Note: the PDK is modified. The flow below ran on IHP SG13G2 with a modified .lib file, in which the cells' delays, pin capacitances and power were randomly rescaled. The results are therefore not those of the original IHP SG13G2. The other PDK files (.lef, .gds, wire RC) are unchanged.

<file path="config.mk">
export PLATFORM = ihp-sg13g2
export DESIGN_NAME = demux_collect8
export DESIGN_NICKNAME = d
export VERILOG_FILES = /design/src/rtl/demux_collect8.sv
export SDC_FILE = /design/constraint.sdc
export NUM_CORES = 1
export LEC_CHECK = 0
export BUFFER_PORTS_ARGS = -buffer_cell sg13g2_buf_2
export CAP_MARGIN = 20
export CORE_MARGIN = 22
export CORE_UTILIZATION = 45
export DETAILED_ROUTE_END_ITERATION = 8
export GPL_ROUTABILITY_DRIVEN = 0
export LIB_FILES = /design/modified/sg13g2_stdcell_typ_1p20V_25C.lib
export PLACE_DENSITY_LB_ADDON = 0.3
export SYNTH_ARGS = -nofsm -noshare
export SYNTH_HDL_FRONTEND = slang
export SYNTH_SLANG_ARGS = --single-unit
</file>
<file path="constraint.sdc">
create_clock -name clk -period 1.3 [get_ports clk]
set_clock_uncertainty 0.05 [all_clocks]
set_input_delay 0.26 -clock clk [delete_from_list [all_inputs] [get_ports clk]]
set_output_delay 0.26 -clock clk [all_outputs]
set_load 0.03 [all_outputs]
</file>
<file path="src/rtl/demux_collect8.sv">
// Steers one tagged bit per transfer into position in_sel and emits the word once every position is written.
// Latency: out_valid rises one cycle after the accept that completes the word.
// Backpressure: in_ready is low while a full word waits for out_ready; flush drops partial or pending words.
module demux_collect8 #(
    parameter int WIDTH = 8,
    parameter int SEL_W = $clog2(WIDTH)
) (
    input  logic             clk,
    input  logic             rst,
    input  logic             in_bit,
    input  logic [SEL_W-1:0] in_sel,
    input  logic             in_valid,
    output logic             in_ready,
    input  logic             flush,
    output logic [WIDTH-1:0] out_data,
    output logic             out_valid,
    input  logic             out_ready,
    output logic [SEL_W:0]   fill_cnt,
    output logic             err
);
    typedef enum logic {COLLECT, FULL} state_t;

    state_t           state;
    logic [WIDTH-1:0] data_reg;
    logic [WIDTH-1:0] mask;
    logic [WIDTH-1:0] sel_oh;
    logic [WIDTH-1:0] data_nxt;
    logic [WIDTH-1:0] mask_nxt;
    logic             in_range;
    logic             accept;
    logic             dup;

    assign in_ready = (state == COLLECT);
    assign accept   = in_valid & in_ready;

    always_comb begin
        in_range = ({1'b0, in_sel} < (SEL_W+1)'(WIDTH));
        sel_oh   = '0;
        if (in_range) sel_oh[in_sel] = 1'b1;
        dup      = |(mask & sel_oh);
        mask_nxt = mask | sel_oh;
        data_nxt = (data_reg & ~sel_oh) | (in_bit ? sel_oh : '0);
    end

    always_ff @(posedge clk or posedge rst) begin
        if (rst) begin
            state     <= COLLECT;
            data_reg  <= '0;
            mask      <= '0;
            out_data  <= '0;
            out_valid <= 1'b0;
            fill_cnt  <= '0;
            err       <= 1'b0;
        end else begin
            err <= 1'b0;
            if (flush) begin
                // out_data is left alone so a dropped word never glitches the data bus
                state     <= COLLECT;
                out_valid <= 1'b0;
                data_reg  <= '0;
                mask      <= '0;
                fill_cnt  <= '0;
            end else begin
                case (state)
                    COLLECT: begin
                        if (accept) begin
                            if (!in_range) begin
                                err <= 1'b1;
                            end else if (&mask_nxt) begin
                                // a duplicate can never complete the mask, so no err here
                                out_data  <= data_nxt;
                                out_valid <= 1'b1;
                                state     <= FULL;
                                data_reg  <= '0;
                                mask      <= '0;
                                fill_cnt  <= '0;
                            end else begin
                                data_reg <= data_nxt;
                                mask     <= mask_nxt;
                                if (dup) err <= 1'b1;
                                else     fill_cnt <= fill_cnt + (SEL_W+1)'(1);
                            end
                        end
                    end
                    FULL: begin
                        if (out_ready) begin
                            out_valid <= 1'b0;
                            state     <= COLLECT;
                        end
                    end
                    default: state <= COLLECT;
                endcase
            end
        end
    end
endmodule
</file>
<file path="ihp-sg13g2_excerpts/config.mk">
# Some lines of ihp-sg13g2/config.mk
# A value set with ?= is a default, which the design's own settings replace.
export DONT_USE_CELLS += \
sg13g2_lgcp_1 \
sg13g2_sighold \
sg13g2_slgcp_1 \
sg13g2_dfrbp_2
export IO_PLACER_V ?= Metal2
export IO_PLACER_H ?= Metal3
export CORE_MARGIN ?= 17.5
export PLACE_DENSITY ?= 0.65
export MIN_ROUTING_LAYER    ?= Metal2
export MAX_ROUTING_LAYER    ?= Metal5
</file>
<file path="ihp-sg13g2_excerpts/tech.lef">
# Some lines of ihp-sg13g2/lef/sg13g2_tech.lef
LAYER Metal2
  TYPE ROUTING ;
  DIRECTION VERTICAL ;
  PITCH 0.48 ;
  WIDTH 0.20 ;
END Metal2
LAYER Metal3
  TYPE ROUTING ;
  DIRECTION HORIZONTAL ;
  PITCH 0.42 ;
  WIDTH 0.20 ;
END Metal3
LAYER Metal4
  TYPE ROUTING ;
  DIRECTION VERTICAL ;
  PITCH 0.48 ;
  WIDTH 0.20 ;
END Metal4
LAYER Metal5
  TYPE ROUTING ;
  DIRECTION HORIZONTAL ;
  PITCH 0.42 ;
  WIDTH 0.20 ;
END Metal5
# Some lines of ihp-sg13g2/lef/sg13g2_stdcell.lef
SITE CoreSite
  CLASS CORE ;
  SIZE 0.48 BY 3.78 ;
END CoreSite
</file>
<file path="ihp-sg13g2_excerpts/setRC.tcl">
# Some lines of ihp-sg13g2/setRC.tcl
# kohm/um and pF/um, for estimates until the routed wires are extracted.
set_layer_rc -layer Metal2 -resistance 2.53519E-03 -capacitance 1.69121E-04
set_layer_rc -layer Metal3 -resistance 1.54329E-03 -capacitance 1.82832E-04
set_layer_rc -layer Metal4 -resistance 6.31424E-04 -capacitance 1.66454E-04
set_layer_rc -layer Metal5 -resistance 6.84051E-04 -capacitance 8.57431E-05
set_wire_rc -signal -resistance 2.07259E-03 -capacitance 1.73072E-04
set_wire_rc -clock -resistance 2.48603E-03 -capacitance 1.44812E-04
</file>
<file path="ihp-sg13g2_excerpts/modified/cells.lib">
/* Modified .lib (not the original IHP SG13G2 values) */
/* An excerpt, not the whole library; the values are the modified ones that the flow read. It holds,
   for a selection of cell families, the type with the most total area after synthesis (run 1). Some
   cells of the worst setup path after layout (run 1) are included. Some of that path's arcs have
   their delay table, with only the index points near the path's slews and loads. Where several
   tables fit an arc's edges, the slowest sets its delay; tables that set no delay on this path are
   left out. Further tables are examples, with their first few index points only. Other cells,
   attributes and tables are omitted. */
/* /design/modified/sg13g2_stdcell_typ_1p20V_25C.lib (modified) */
library (sg13g2_stdcell_typ_1p20V_25C) {
  delay_model : table_lookup;
  capacitive_load_unit (1,pf);
  leakage_power_unit : "1pW";
  time_unit : "1ns";
  voltage_unit : "1V";
  nom_voltage : 1.2;
  power_lut_template (POWER_7x7ds1) {
    variable_1 : input_transition_time;
    variable_2 : total_output_net_capacitance;
  }
  lu_table_template (TIMING_DELAY_7x7ds1) {
    variable_1 : input_net_transition;
    variable_2 : total_output_net_capacitance;
  }
  power_lut_template (passive_POWER_7x1ds1) {
    variable_1 : input_transition_time;
  }
  cell (sg13g2_a21oi_1) {
    area : 9.072;
    cell_leakage_power : 164.847;
    pin (Y) {
      direction : "output";
      function : "!((A1*A2)+B1)";
    }
    pin (A1) {
      direction : "input";
      capacitance : 0.00430991;
      rise_capacitance : 0.00426987;
      fall_capacitance : 0.00434995;
    }
    pin (A2) {
      direction : "input";
      capacitance : 0.00436077;
      rise_capacitance : 0.00442702;
      fall_capacitance : 0.00429452;
    }
    pin (B1) {
      direction : "input";
      capacitance : 0.00411595;
      rise_capacitance : 0.00421678;
      fall_capacitance : 0.00401514;
    }
  }
  cell (sg13g2_a221oi_1) {
    area : 14.5152;
    pin (Y) {
      direction : "output";
      function : "!((A1*A2)+(B1*B2)+C1)";
      timing () {
        related_pin : "B1";
        timing_sense : negative_unate;
        timing_type : combinational;
        when : "(A1 * !A2 * B2 * !C1)";
        cell_rise (TIMING_DELAY_7x7ds1) {
          index_1 ("0.0186, 0.0966, 0.174");
          index_2 ("0.001, 0.0234");
          values ( \
            "0.0925725, 0.287345", \
            "0.118442, 0.316171", \
            "0.137338, 0.341359" \
          );
        }
      }
    }
    pin (A1) {
      direction : "input";
      capacitance : 0.00424217;
      rise_capacitance : 0.00420599;
      fall_capacitance : 0.00427835;
    }
    pin (A2) {
      direction : "input";
      capacitance : 0.00429353;
      rise_capacitance : 0.00436259;
      fall_capacitance : 0.00422449;
    }
    pin (B1) {
      direction : "input";
      capacitance : 0.00418208;
      rise_capacitance : 0.00417018;
      fall_capacitance : 0.00419398;
    }
    pin (B2) {
      direction : "input";
      capacitance : 0.00431944;
      rise_capacitance : 0.00441191;
      fall_capacitance : 0.00422699;
    }
    pin (C1) {
      direction : "input";
      capacitance : 0.00408394;
      rise_capacitance : 0.00419472;
      fall_capacitance : 0.00397315;
    }
  }
  cell (sg13g2_and2_1) {
    area : 9.072;
    cell_leakage_power : 172.013;
    pin (X) {
      direction : "output";
      function : "(A*B)";
      timing () {
        related_pin : "B";
        timing_sense : positive_unate;
        timing_type : combinational;
        cell_fall (TIMING_DELAY_7x7ds1) {
          index_1 ("0.0186, 0.0966, 0.174");
          index_2 ("0.001, 0.0234, 0.039");
          values ( \
            "0.0405536, 0.0778569, 0.100992", \
            "0.0642615, 0.102311, 0.125541", \
            "0.0797689, 0.118708, 0.142017" \
          );
        }
      }
    }
    pin (A) {
      direction : "input";
      capacitance : 0.0031782;
      rise_capacitance : 0.00318046;
      fall_capacitance : 0.00317593;
    }
    pin (B) {
      direction : "input";
      capacitance : 0.00317015;
      rise_capacitance : 0.00323687;
      fall_capacitance : 0.00310343;
    }
  }
  cell (sg13g2_buf_1) {
    area : 7.2576;
    cell_leakage_power : 169.888;
    pin (X) {
      direction : "output";
      function : "A";
      timing () {
        related_pin : "A";
        timing_sense : positive_unate;
        timing_type : combinational;
        cell_rise (TIMING_DELAY_7x7ds1) {
          index_1 ("0.0186, 0.0966, 0.174");
          index_2 ("0.001, 0.0234, 0.039, 0.0648");
          values ( \
            "0.0437368, 0.101477, 0.139824, 0.203121", \
            "0.0730174, 0.131321, 0.16973, 0.232927", \
            "0.0913334, 0.150286, 0.188622, 0.251926" \
          );
        }
      }
    }
    pin (A) {
      direction : "input";
      capacitance : 0.00287451;
      rise_capacitance : 0.00291177;
      fall_capacitance : 0.00283724;
    }
  }
  cell (sg13g2_buf_2) {
    area : 9.072;
    pin (X) {
      direction : "output";
      function : "A";
      timing () {
        related_pin : "A";
        timing_sense : positive_unate;
        timing_type : combinational;
        cell_rise (TIMING_DELAY_7x7ds1) {
          index_1 ("0.0186, 0.0966");
          index_2 ("0.001, 0.0468");
          values ( \
            "0.0493401, 0.111058", \
            "0.0822874, 0.144956" \
          );
        }
        cell_fall (TIMING_DELAY_7x7ds1) {
          index_1 ("0.0186, 0.0966");
          index_2 ("0.001, 0.0468, 0.078");
          values ( \
            "0.053722, 0.10786, 0.138781", \
            "0.0856493, 0.140931, 0.171927" \
          );
        }
      }
    }
    pin (A) {
      direction : "input";
      capacitance : 0.00332646;
      rise_capacitance : 0.00338201;
      fall_capacitance : 0.00327091;
    }
  }
  cell (sg13g2_dfrbpq_1) {
    area : 48.9888;
    cell_leakage_power : 816.826;
    pin (Q) {
      direction : "output";
      function : "IQ";
      timing () {
        related_pin : "CLK";
        timing_sense : non_unate;
        timing_type : rising_edge;
        cell_rise (TIMING_DELAY_7x7ds1) {
          index_1 ("0.0186, 0.0966");
          index_2 ("0.001, 0.0234");
          values ( \
            "0.131302, 0.186107", \
            "0.162862, 0.21815" \
          );
        }
      }
    }
    pin (CLK) {
      direction : "input";
      capacitance : 0.00335131;
      rise_capacitance : 0.00359291;
      fall_capacitance : 0.00306944;
      internal_power () {
        rise_power (passive_POWER_7x1ds1) {
          index_1 ("0.0186, 0.0966");
          values ( \
            "0.0082851, 0.00799537" \
          );
        }
      }
    }
    pin (D) {
      direction : "input";
      capacitance : 0.00171774;
      rise_capacitance : 0.00170553;
      fall_capacitance : 0.00172996;
    }
    pin (RESET_B) {
      direction : "input";
      capacitance : 0.00615486;
      rise_capacitance : 0.00616687;
      fall_capacitance : 0.00614484;
    }
    ff (IQ,IQN) {
      clear : "RESET_B'";
      clocked_on : "CLK";
      next_state : "D";
    }
  }
  cell (sg13g2_inv_1) {
    area : 5.4432;
    cell_leakage_power : 84.4243;
    pin (Y) {
      direction : "output";
      function : "!(A)";
      timing () {
        related_pin : "A";
        timing_sense : negative_unate;
        timing_type : combinational;
        cell_rise (TIMING_DELAY_7x7ds1) {
          index_1 ("0.0186, 0.0966, 0.174");
          index_2 ("0.001, 0.0234");
          values ( \
            "0.0176856, 0.0730113", \
            "0.0342567, 0.109546", \
            "0.042535, 0.138486" \
          );
        }
      }
    }
    pin (A) {
      direction : "input";
      capacitance : 0.00355564;
      rise_capacitance : 0.00361981;
      fall_capacitance : 0.00349148;
    }
  }
  cell (sg13g2_mux2_1) {
    area : 18.144;
    cell_leakage_power : 327.631;
    pin (X) {
      direction : "output";
      function : "(!S*A0)+(S*A1)";
      timing () {
        related_pin : "A0";
        timing_sense : positive_unate;
        timing_type : combinational;
        cell_rise (TIMING_DELAY_7x7ds1) {
          index_1 ("0.0186, 0.0966");
          index_2 ("0.001, 0.0234");
          values ( \
            "0.055989, 0.106037", \
            "0.081157, 0.13144" \
          );
        }
      }
      internal_power () {
        related_pin : "S";
        rise_power (POWER_7x7ds1) {
          index_1 ("0.0186, 0.0966, 0.174");
          index_2 ("0.001, 0.0234");
          values ( \
            "0.00880447, 0.00917365", \
            "0.00871587, 0.00906633", \
            "0.0086856, 0.00896739" \
          );
        }
      }
    }
    pin (A0) {
      direction : "input";
      capacitance : 0.00305861;
      rise_capacitance : 0.00310531;
      fall_capacitance : 0.00301189;
    }
    pin (A1) {
      direction : "input";
      capacitance : 0.00317307;
      rise_capacitance : 0.00321959;
      fall_capacitance : 0.00312655;
    }
    pin (S) {
      direction : "input";
      capacitance : 0.00555534;
      rise_capacitance : 0.00560625;
      fall_capacitance : 0.00550443;
    }
  }
  cell (sg13g2_nand2_1) {
    area : 7.2576;
    cell_leakage_power : 151.117;
    pin (Y) {
      direction : "output";
      function : "!(A*B)";
    }
    pin (A) {
      direction : "input";
      capacitance : 0.00277049;
      rise_capacitance : 0.00281053;
      fall_capacitance : 0.00273045;
    }
    pin (B) {
      direction : "input";
      capacitance : 0.002859;
      rise_capacitance : 0.00297219;
      fall_capacitance : 0.00274579;
    }
  }
  cell (sg13g2_nand4_1) {
    area : 10.8864;
    pin (Y) {
      direction : "output";
      function : "!(A*B*C*D)";
      timing () {
        related_pin : "C";
        timing_sense : negative_unate;
        timing_type : combinational;
        cell_fall (TIMING_DELAY_7x7ds1) {
          index_1 ("0.0966, 0.174");
          index_2 ("0.001, 0.0234, 0.039");
          values ( \
            "0.0964528, 0.264134, 0.377224", \
            "0.112942, 0.288116, 0.401845" \
          );
        }
      }
    }
    pin (A) {
      direction : "input";
      capacitance : 0.00275619;
      rise_capacitance : 0.00278637;
      fall_capacitance : 0.002726;
    }
    pin (B) {
      direction : "input";
      capacitance : 0.00288993;
      rise_capacitance : 0.0029827;
      fall_capacitance : 0.00279714;
    }
    pin (C) {
      direction : "input";
      capacitance : 0.00290791;
      rise_capacitance : 0.00301288;
      fall_capacitance : 0.00280293;
    }
    pin (D) {
      direction : "input";
      capacitance : 0.00287937;
      rise_capacitance : 0.00299642;
      fall_capacitance : 0.00276232;
    }
  }
  cell (sg13g2_nor2_1) {
    area : 7.2576;
    cell_leakage_power : 95.362;
    pin (Y) {
      direction : "output";
      function : "!(A+B)";
      timing () {
        related_pin : "A";
        timing_sense : negative_unate;
        timing_type : combinational;
        cell_rise (TIMING_DELAY_7x7ds1) {
          index_1 ("0.0186, 0.0966");
          index_2 ("0.001, 0.0234, 0.039");
          values ( \
            "0.0352362, 0.14525, 0.220665", \
            "0.0551129, 0.171394, 0.247062" \
          );
        }
      }
      internal_power () {
        related_pin : "B";
        rise_power (POWER_7x7ds1) {
          index_1 ("0.0186, 0.0966, 0.174");
          index_2 ("0.001, 0.0234, 0.039");
          values ( \
            "0.00210409, 0.00249764, 0.0025", \
            "0.00202551, 0.00225905, 0.0022925", \
            "0.00217066, 0.00223821, 0.00225615" \
          );
        }
      }
    }
    pin (A) {
      direction : "input";
      capacitance : 0.00367922;
      rise_capacitance : 0.00364474;
      fall_capacitance : 0.00371371;
    }
    pin (B) {
      direction : "input";
      capacitance : 0.00353206;
      rise_capacitance : 0.00362125;
      fall_capacitance : 0.00344286;
    }
  }
  cell (sg13g2_o21ai_1) {
    area : 9.072;
    cell_leakage_power : 249.481;
    pin (Y) {
      direction : "output";
      function : "!((A1+A2)*B1)";
      timing () {
        related_pin : "A1";
        timing_sense : negative_unate;
        timing_type : combinational;
        cell_rise (TIMING_DELAY_7x7ds1) {
          index_1 ("0.0186, 0.0966, 0.174");
          index_2 ("0.001, 0.0234");
          values ( \
            "0.0394365, 0.13194", \
            "0.0562555, 0.151059", \
            "0.0671916, 0.167421" \
          );
        }
      }
    }
    pin (A1) {
      direction : "input";
      capacitance : 0.0043493;
      rise_capacitance : 0.00446879;
      fall_capacitance : 0.00422981;
    }
    pin (A2) {
      direction : "input";
      capacitance : 0.00430937;
      rise_capacitance : 0.00455053;
      fall_capacitance : 0.00406822;
    }
    pin (B1) {
      direction : "input";
      capacitance : 0.00414042;
      rise_capacitance : 0.00425651;
      fall_capacitance : 0.00402434;
    }
  }
  cell (sg13g2_or2_1) {
    area : 9.072;
    cell_leakage_power : 190.726;
    pin (X) {
      direction : "output";
      function : "(A+B)";
    }
    pin (A) {
      direction : "input";
      capacitance : 0.00251812;
      rise_capacitance : 0.00250849;
      fall_capacitance : 0.00252775;
    }
    pin (B) {
      direction : "input";
      capacitance : 0.00234306;
      rise_capacitance : 0.00239594;
      fall_capacitance : 0.00229018;
    }
  }
  cell (sg13g2_or4_1) {
    area : 14.5152;
    pin (X) {
      direction : "output";
      function : "(A+B+C+D)";
      timing () {
        related_pin : "C";
        timing_sense : positive_unate;
        timing_type : combinational;
        cell_rise (TIMING_DELAY_7x7ds1) {
          index_1 ("0.0186, 0.0966, 0.174");
          index_2 ("0.001, 0.0234, 0.039");
          values ( \
            "0.0594204, 0.122434, 0.163483", \
            "0.0966029, 0.160269, 0.201336", \
            "0.121216, 0.186081, 0.227084" \
          );
        }
      }
    }
    pin (A) {
      direction : "input";
      capacitance : 0.00263961;
      rise_capacitance : 0.00265304;
      fall_capacitance : 0.00262617;
    }
    pin (B) {
      direction : "input";
      capacitance : 0.00254709;
      rise_capacitance : 0.0025829;
      fall_capacitance : 0.0025113;
    }
    pin (C) {
      direction : "input";
      capacitance : 0.00251368;
      rise_capacitance : 0.00256568;
      fall_capacitance : 0.00246169;
    }
    pin (D) {
      direction : "input";
      capacitance : 0.00242994;
      rise_capacitance : 0.0025363;
      fall_capacitance : 0.00232357;
    }
  }
}
</file>
Results with the modified .lib:
# Use of the excerpt's cells after synthesis (run 1)
[synth_cell_usage]
columns = ["cell", "n", "total_area_um2"]
rows = [
  ["dfrbpq_1", 31, 1518.7],
  ["mux2_1", 19, 344.7],
  ["nor2_1", 24, 174.2],
  ["nand2_1", 20, 145.2],
  ["nand4_1", 10, 108.9],
  ["and2_1", 10, 90.7],
  ["a21oi_1", 6, 54.4],
  ["o21ai_1", 6, 54.4],
  ["buf_1", 7, 50.8],
  ["inv_1", 5, 27.2],
  ["or2_1", 2, 18.1],
  ["a221oi_1", 1, 14.5],
  ["or4_1", 1, 14.5],
  ["other types (14)", 46, 522.4],
  ["total", 188, 3138.8],
]

# Worst setup path after layout (run 1), arc by arc
# Loads are pin plus wire capacitance. Wire resistance can move a delay away from a plain table lookup.
[layout_launch]
path_type = "input port to flip-flop"
input_arrival_ns = 0.2600
[layout_path_arcs]
columns = ["cell", "pins", "edge_in_out", "input_wire_delay_ns", "input_slew_ns", "fanout", "output_load_pF", "cell_delay_ns"]
rows = [
  ["buf_2", "A to X", "fall to fall", 0.0000, 0.0001, 7, 0.0403, 0.0920],
  ["buf_2", "A to X", "fall to fall", 0.0005, 0.0646, 3, 0.0136, 0.0875],
  ["and2_1", "B to X", "fall to fall", 0.0001, 0.0299, 1, 0.0057, 0.0519],
  ["a221oi_1", "B1 to Y", "fall to rise", 0.0000, 0.0187, 1, 0.0048, 0.1258],
  ["or4_1", "C to X", "rise to rise", 0.0000, 0.1239, 2, 0.0096, 0.1297],
  ["buf_2", "A to X", "rise to rise", 0.0001, 0.0480, 6, 0.0298, 0.1004],
  ["buf_1", "A to X", "rise to rise", 0.0001, 0.0619, 8, 0.0326, 0.1404],
  ["nand4_1", "C to Y", "rise to fall", 0.0005, 0.1221, 1, 0.0045, 0.1286],
  ["nand3_1", "B to Y", "fall to rise", 0.0000, 0.0908, 1, 0.0032, 0.0576],
]
[layout_capture]
arrival_time_ns = 1.1755
required_time_ns = 1.3486
slack_ns = 0.1732

Results with the modified .lib:
==> results.cfg, run 1 <==
[outcome]
status = finished clean

[synth]
yosysSeqAreaShare_pct = 48.4
synthFlopType = dfrbpq_1
avgSynthCellArea_um2 = 16.7
yosysMostFrequentCell = dfrbpq_1
synthTopCellsByArea = dfrbpq_1, mux2_1, nor2_1, nand2_1, nand4_1
ys_ff_latch = 31
synth_commonest_cells = dfrbpq_1, nor2_1, nand2_1, mux2_1
synth_top_cell_by_area = dfrbpq_1
synth.net_count = 197
ys.warnings.count = 1
synth_area_um2 = 3140
netlist_instances = 188
synth_top_area_share_pct = 48.4
synth.distinct_cells = 27

[detailed_routing]
wl_metal3_mm = 2.77
drt-initial-drc-count = 48
wl_metal2_mm = 2.64
vias = 1480
firstDrtPassIters = 4
ant_nets = 0
wire_per_inst_um = 22.8
vias_per_cell = 6.14
wl_mm = 5.49
routed-wl-metal4_um = 76
drcViolationCount = 0

[worst_setup_path]
worst-endpoint-required_ns = 1.35
startpoint_type = input port
cp_data_arrival_time_ns = 1.18
cp_top_family = buffers and inverters
cp-end-kind = register
path_buf_inv = 4
max_stage_delay_ns = 0.14
crit_type = in -> reg
slowest_stage = buf_1
path_common_cell = buf_2
rr_worst_depth = 7
crit_cells = 9
critical_path_peak_fanout = 8
r2r_start = mask[1]$_DFFE_PP0P_
path_cells = buf_2 > buf_2 > and2_1 > a221oi_1 > or4_1 > buf_2 > buf_1 > nand4_1 > nand3_1
startpoint = in_sel[1]

[sta]
fmax_mhz = 887
hold_viol = 0
setup_slack_ns = 0.173
timing.final.crit_share_pct = 86.7
tightest_slew_ns = 0.236
slew_viol_final = 0
finalSetupViolCount = 0
rsz0062_at_grt = false
drv_fanout = 0
relSlewSlack_pct = 90.6
hold_slack_ns = 0.121
fin_crit_ns = 1.13

[layout]
final_nets = 251
syn_to_final_growth_pct = 16.1
fillerInstances = 359
drive_gt1_share_pct = 17.0
fin_util_pct = 55.3
num_antenna_cells = 0

[die]
core_area_um2 = 6590
rows = 21
die_w_um = 128
io_pins = 24
dieArea_um2 = 16300
tap_cells = 0
initial_utilization_pct = 47.6
die-height_um = 128

[placement]
hpwl_mm = 4.34
numPortBuffers = 23
post-place-ws_ns = -0.0250

[clock_network]
clk_path_buf_depth = 2
clkLatencyLatePin_ns = 0.20
clkSinkCount = 31
cts_tree = built
clockRootBuffer = buf_4
hold_buffers = 0
cts_buffers = 9
htree_num_levels = 3
cts-resized-gates = 0
cts.clk_slew.worst_paths_ns = 0.03
post-cts-setup-buffers = 0

[global_routing]
grt_pass1_wl_mm = 8.88
grt_util_all_layers_pct = 5.10
first_global_vias = 1557
grt_max_degree = 9
overflow = 0
antenna_found_initial = 0

[hold_path]
holdPathStages = 2
min_from = out_ready
min_path_type = in -> reg

[power]
powerDensity_nw_per_um2 = 487
p_leak_uw = 0.327
ir_worst_vdd_uv = 6100

[run]
max-cap-violations = 0
-- layout by cell type, fill, tap and decap left out, types with 2 or more instances in the layout --
master,count
a21o_1,4
or2_1,2
nand3b_1,2
nand4_1,10
mux2_1,19
inv_1,6
and2_1,10
buf_2,27
nand2_1,20
a22oi_1,4
o21ai_1,6
a21oi_1,6
dfrbpq_1,31
nor2b_1,11
nand3_1,11
buf_1,23
nor4_1,2
buf_8,2
nor2_1,24
buf_4,10
nor3_1,4
-- power breakdown --
part	switching, µW	internal [µW]	total, µW
Combinational	122	92.2	214
Sequential	28.1	1010	1040
Clock	248	273	522
Total	398	1380	1780
-- cells by family (layout without fill, tap and decap cells) --
logic type,Yosys count,after routing,synth area share (%)
mux,20,20,12.2
flops,31,31,48.4
compound gates,22,22,7.39
simple gates,100,100,27.9
buf+inv,15,68,4.16
-- through the flow --
stage | cell area (µm²) | instances | TNS, ns | power [µW]
floorplan | 3140 | 188 | 0 | 1180
global placement | 3510 | 231 | -0.0230 | 1260
detailed placement | 3510 | 231 | -0.0886 | 1260
CTS | 3650 | 241 | 0 | 1790
global route | 3650 | 241 | 0 | 1850
finish | 3650 | 241 | 0 | 1780
-- cell type report --
type / instances / area (µm²) / share of cell area (%)
clock inverter: 1 / 5.44 / 0.149
clock buffer: 9 / 131 / 3.58
inverter: 5 / 27.2 / 0.747
timing repair buffer: 53 / 474 / 13.0
multi-input combinational: 142 / 1490 / 40.9
sequential: 31 / 1520 / 41.7
-- worst paths after layout --
check | endpoint | slack [ns]
worst max-delay path | data_reg[5]$_DFFE_PP0P_ | 0.17
worst min-delay path | state$_DFF_PP0_ | 0.12
worst max register to register | data_reg[5]$_DFFE_PP0P_ | 0.22
worst min register to register | out_valid$_DFFE_PP0P_ | 0.20
max in group asynchronous | out_data[6]$_DFFE_PP0P_ | 0.60
min in group asynchronous | fill_cnt[1]$_DFFE_PP0P_ | 0.34
-- metal layers --
| metal | track usage (%) | part of all wire (%) | up-vias |
|---|---|---|---|
| Metal1 | - | - | 786 |
| Metal2 | 11.4 | 48 | 681 |
| Metal3 | 9.26 | 51 | 13 |
| Metal4 | 0 | 1.4 | 0 |
| Metal5 | 0 | 0 | - |
-- worst register-to-register path: cells and delay by family (launching register included) --
kind	cells	stage delay (ns)
AO/OA/AOI/OAI	1	0.06
buffers and inverters	2	0.22
flip-flops	1	0.20
multiplexers	1	0.09
AND/OR/NAND/NOR	3	0.36
(Power assumes the default switching activity.)
==> run 2: changes to the inputs <==
- PLACE_DENSITY: unset -> 0.66
- PLACE_DENSITY_LB_ADDON: 0.3 -> unset
Results with the modified .lib:
==> results.cfg, run 2 (same netlist as run 1, synthesis figures left out) <==
[clock_network]
cts-resized-gates = 0
cts.clk_slew.worst_paths_ns = 0.03
cts_tree = built
htree_num_levels = 3
clockRootBuffer = buf_4
clkSinkCount = 31
clkLatencyLatePin_ns = 0.20
post-cts-setup-buffers = 0
hold_buffers = 0
clk_path_buf_depth = 2
cts_buffers = 9

[layout]
drive_gt1_share_pct = 16.4
final_cell_mix = dfrbpq_1, buf_2, nor2_1, buf_1, nand2_1
syn_to_final_growth_pct = 14.9
num_antenna_cells = 0
final_nets = 248
fin_cells = 238
final_common_cell = dfrbpq_1
final_area_um2 = 3610

[sta]
setup_slack_ns = 0.138
fmax_mhz = 860
finalSetupViolCount = 0
rsz0062_at_grt = false
tightest_slew_ns = 0.323
drv_fanout = 0
relSlewSlack_pct = 87.1
timing.final.crit_share_pct = 89.4
hold_viol = 0
fin_crit_ns = 1.16
slew_viol_final = 0

[die]
initial_utilization_pct = 47.6
core_area_um2 = 6590
dieArea_um2 = 16300
io_pins = 24
tap_cells = 0
die-height_um = 128
rows = 21
die_w_um = 128

[placement]
placed_area_um2 = 3470
hpwl_mm = 4.61
post-place-ws_ns = -0.0565
numPortBuffers = 23
dp.cells = 228

[detailed_routing]
wl_metal2_mm = 2.94
ant_nets = 0
wl_metal3_mm = 2.67
drt-initial-drc-count = 86
wire_per_inst_um = 24.2
wl_mm = 5.76
routed-wl-metal4_um = 147
vias = 1486
vias_per_cell = 6.24
firstDrtPassIters = 4
drcViolationCount = 0

[worst_setup_path]
cp-end-kind = register
cp_top_family = buffers and inverters
critical_path_peak_fanout = 8
path_buf_inv = 4
startpoint = in_sel[1]
path_cells = buf_2 > buf_8 > mux2_1 > a22oi_1 > or4_1 > buf_2 > buf_1 > nand4_1 > nand3_1
slowest_stage = buf_1
startpoint_type = input port
cp_data_arrival_time_ns = 1.21
path_common_cell = buf_2
crit_type = in -> reg
worst-endpoint-required_ns = 1.35
r2r_start = mask[0]$_DFFE_PP0P_
max_stage_delay_ns = 0.14

[power]
p_leak_uw = 0.325
finalPower_uw = 1780
powerDensity_nw_per_um2 = 493
ir_worst_vdd_uv = 3720

[global_routing]
grt_util_all_layers_pct = 5.18
antenna_found_initial = 0
grt_max_degree = 9
grt_pass1_wl_mm = 9.34
overflow = 0
first_global_vias = 1534

[hold_path]
min_path_type = in -> reg
min_from = out_ready

[outcome]
status = finished clean

[run]
max-cap-violations = 0
-- run 2: where the power goes --
group          internal [µW]  total [µW]  switching (µW)
Clock                    274         528             254
Sequential              1010        1040            30.2
Combinational           86.8         209             122
-- run 2: area by class of cell --
class                   count  area, µm²
inverters                   5       27.2
clock inverters             1       5.44
fillers                   373       2990
clock buffers               9        131
multi-input cells         142       1490
repair buffers             50        434
flip-flops and latches     31       1520
-- run 2: worst paths after layout --
path	cells past startpoint	slack (ns)	endpoint
max	9	0.14	fill_cnt[2]$_DFFE_PP0P_
min	2	0.13	state$_DFF_PP0_
max reg2reg	7	0.19	fill_cnt[2]$_DFFE_PP0P_
min reg2reg	2	0.20	out_valid$_DFFE_PP0P_
max in group asynchronous	3	0.59	out_data[7]$_DFFE_PP0P_
min in group asynchronous	2	0.32	mask[0]$_DFFE_PP0P_
-- run 2: through the flow --
stage | hold slack [ns] | TNS, ns | util (%)
2_1_floorplan | 0.186 | 0 | -
3_3_place_gp | 0.191 | 0 | 52.6
3_5_place_dp | 0.190 | -0.278 | 52.6
4_1_cts | 0.129 | 0 | 54.7
5_1_grt | 0.125 | 0 | 54.7
6_report | 0.134 | 0 | 54.7
-- run 2: metal layers --
layer / track usage, % / share of wire, %
Metal5: 0 / 0
Metal2: 12.8 / 51
Metal3: 8.35 / 46
Metal4: 0.0882 / 2.6
-- run 2: worst register-to-register path: stages (launching register included) --
cell and delay [ns]:
dfrbpq_1 0.17, and2_1 0.05, a221oi_1 0.14, or4_1 0.14, buf_2 0.10, buf_1 0.14
nand4_1 0.14, nand3_1 0.06
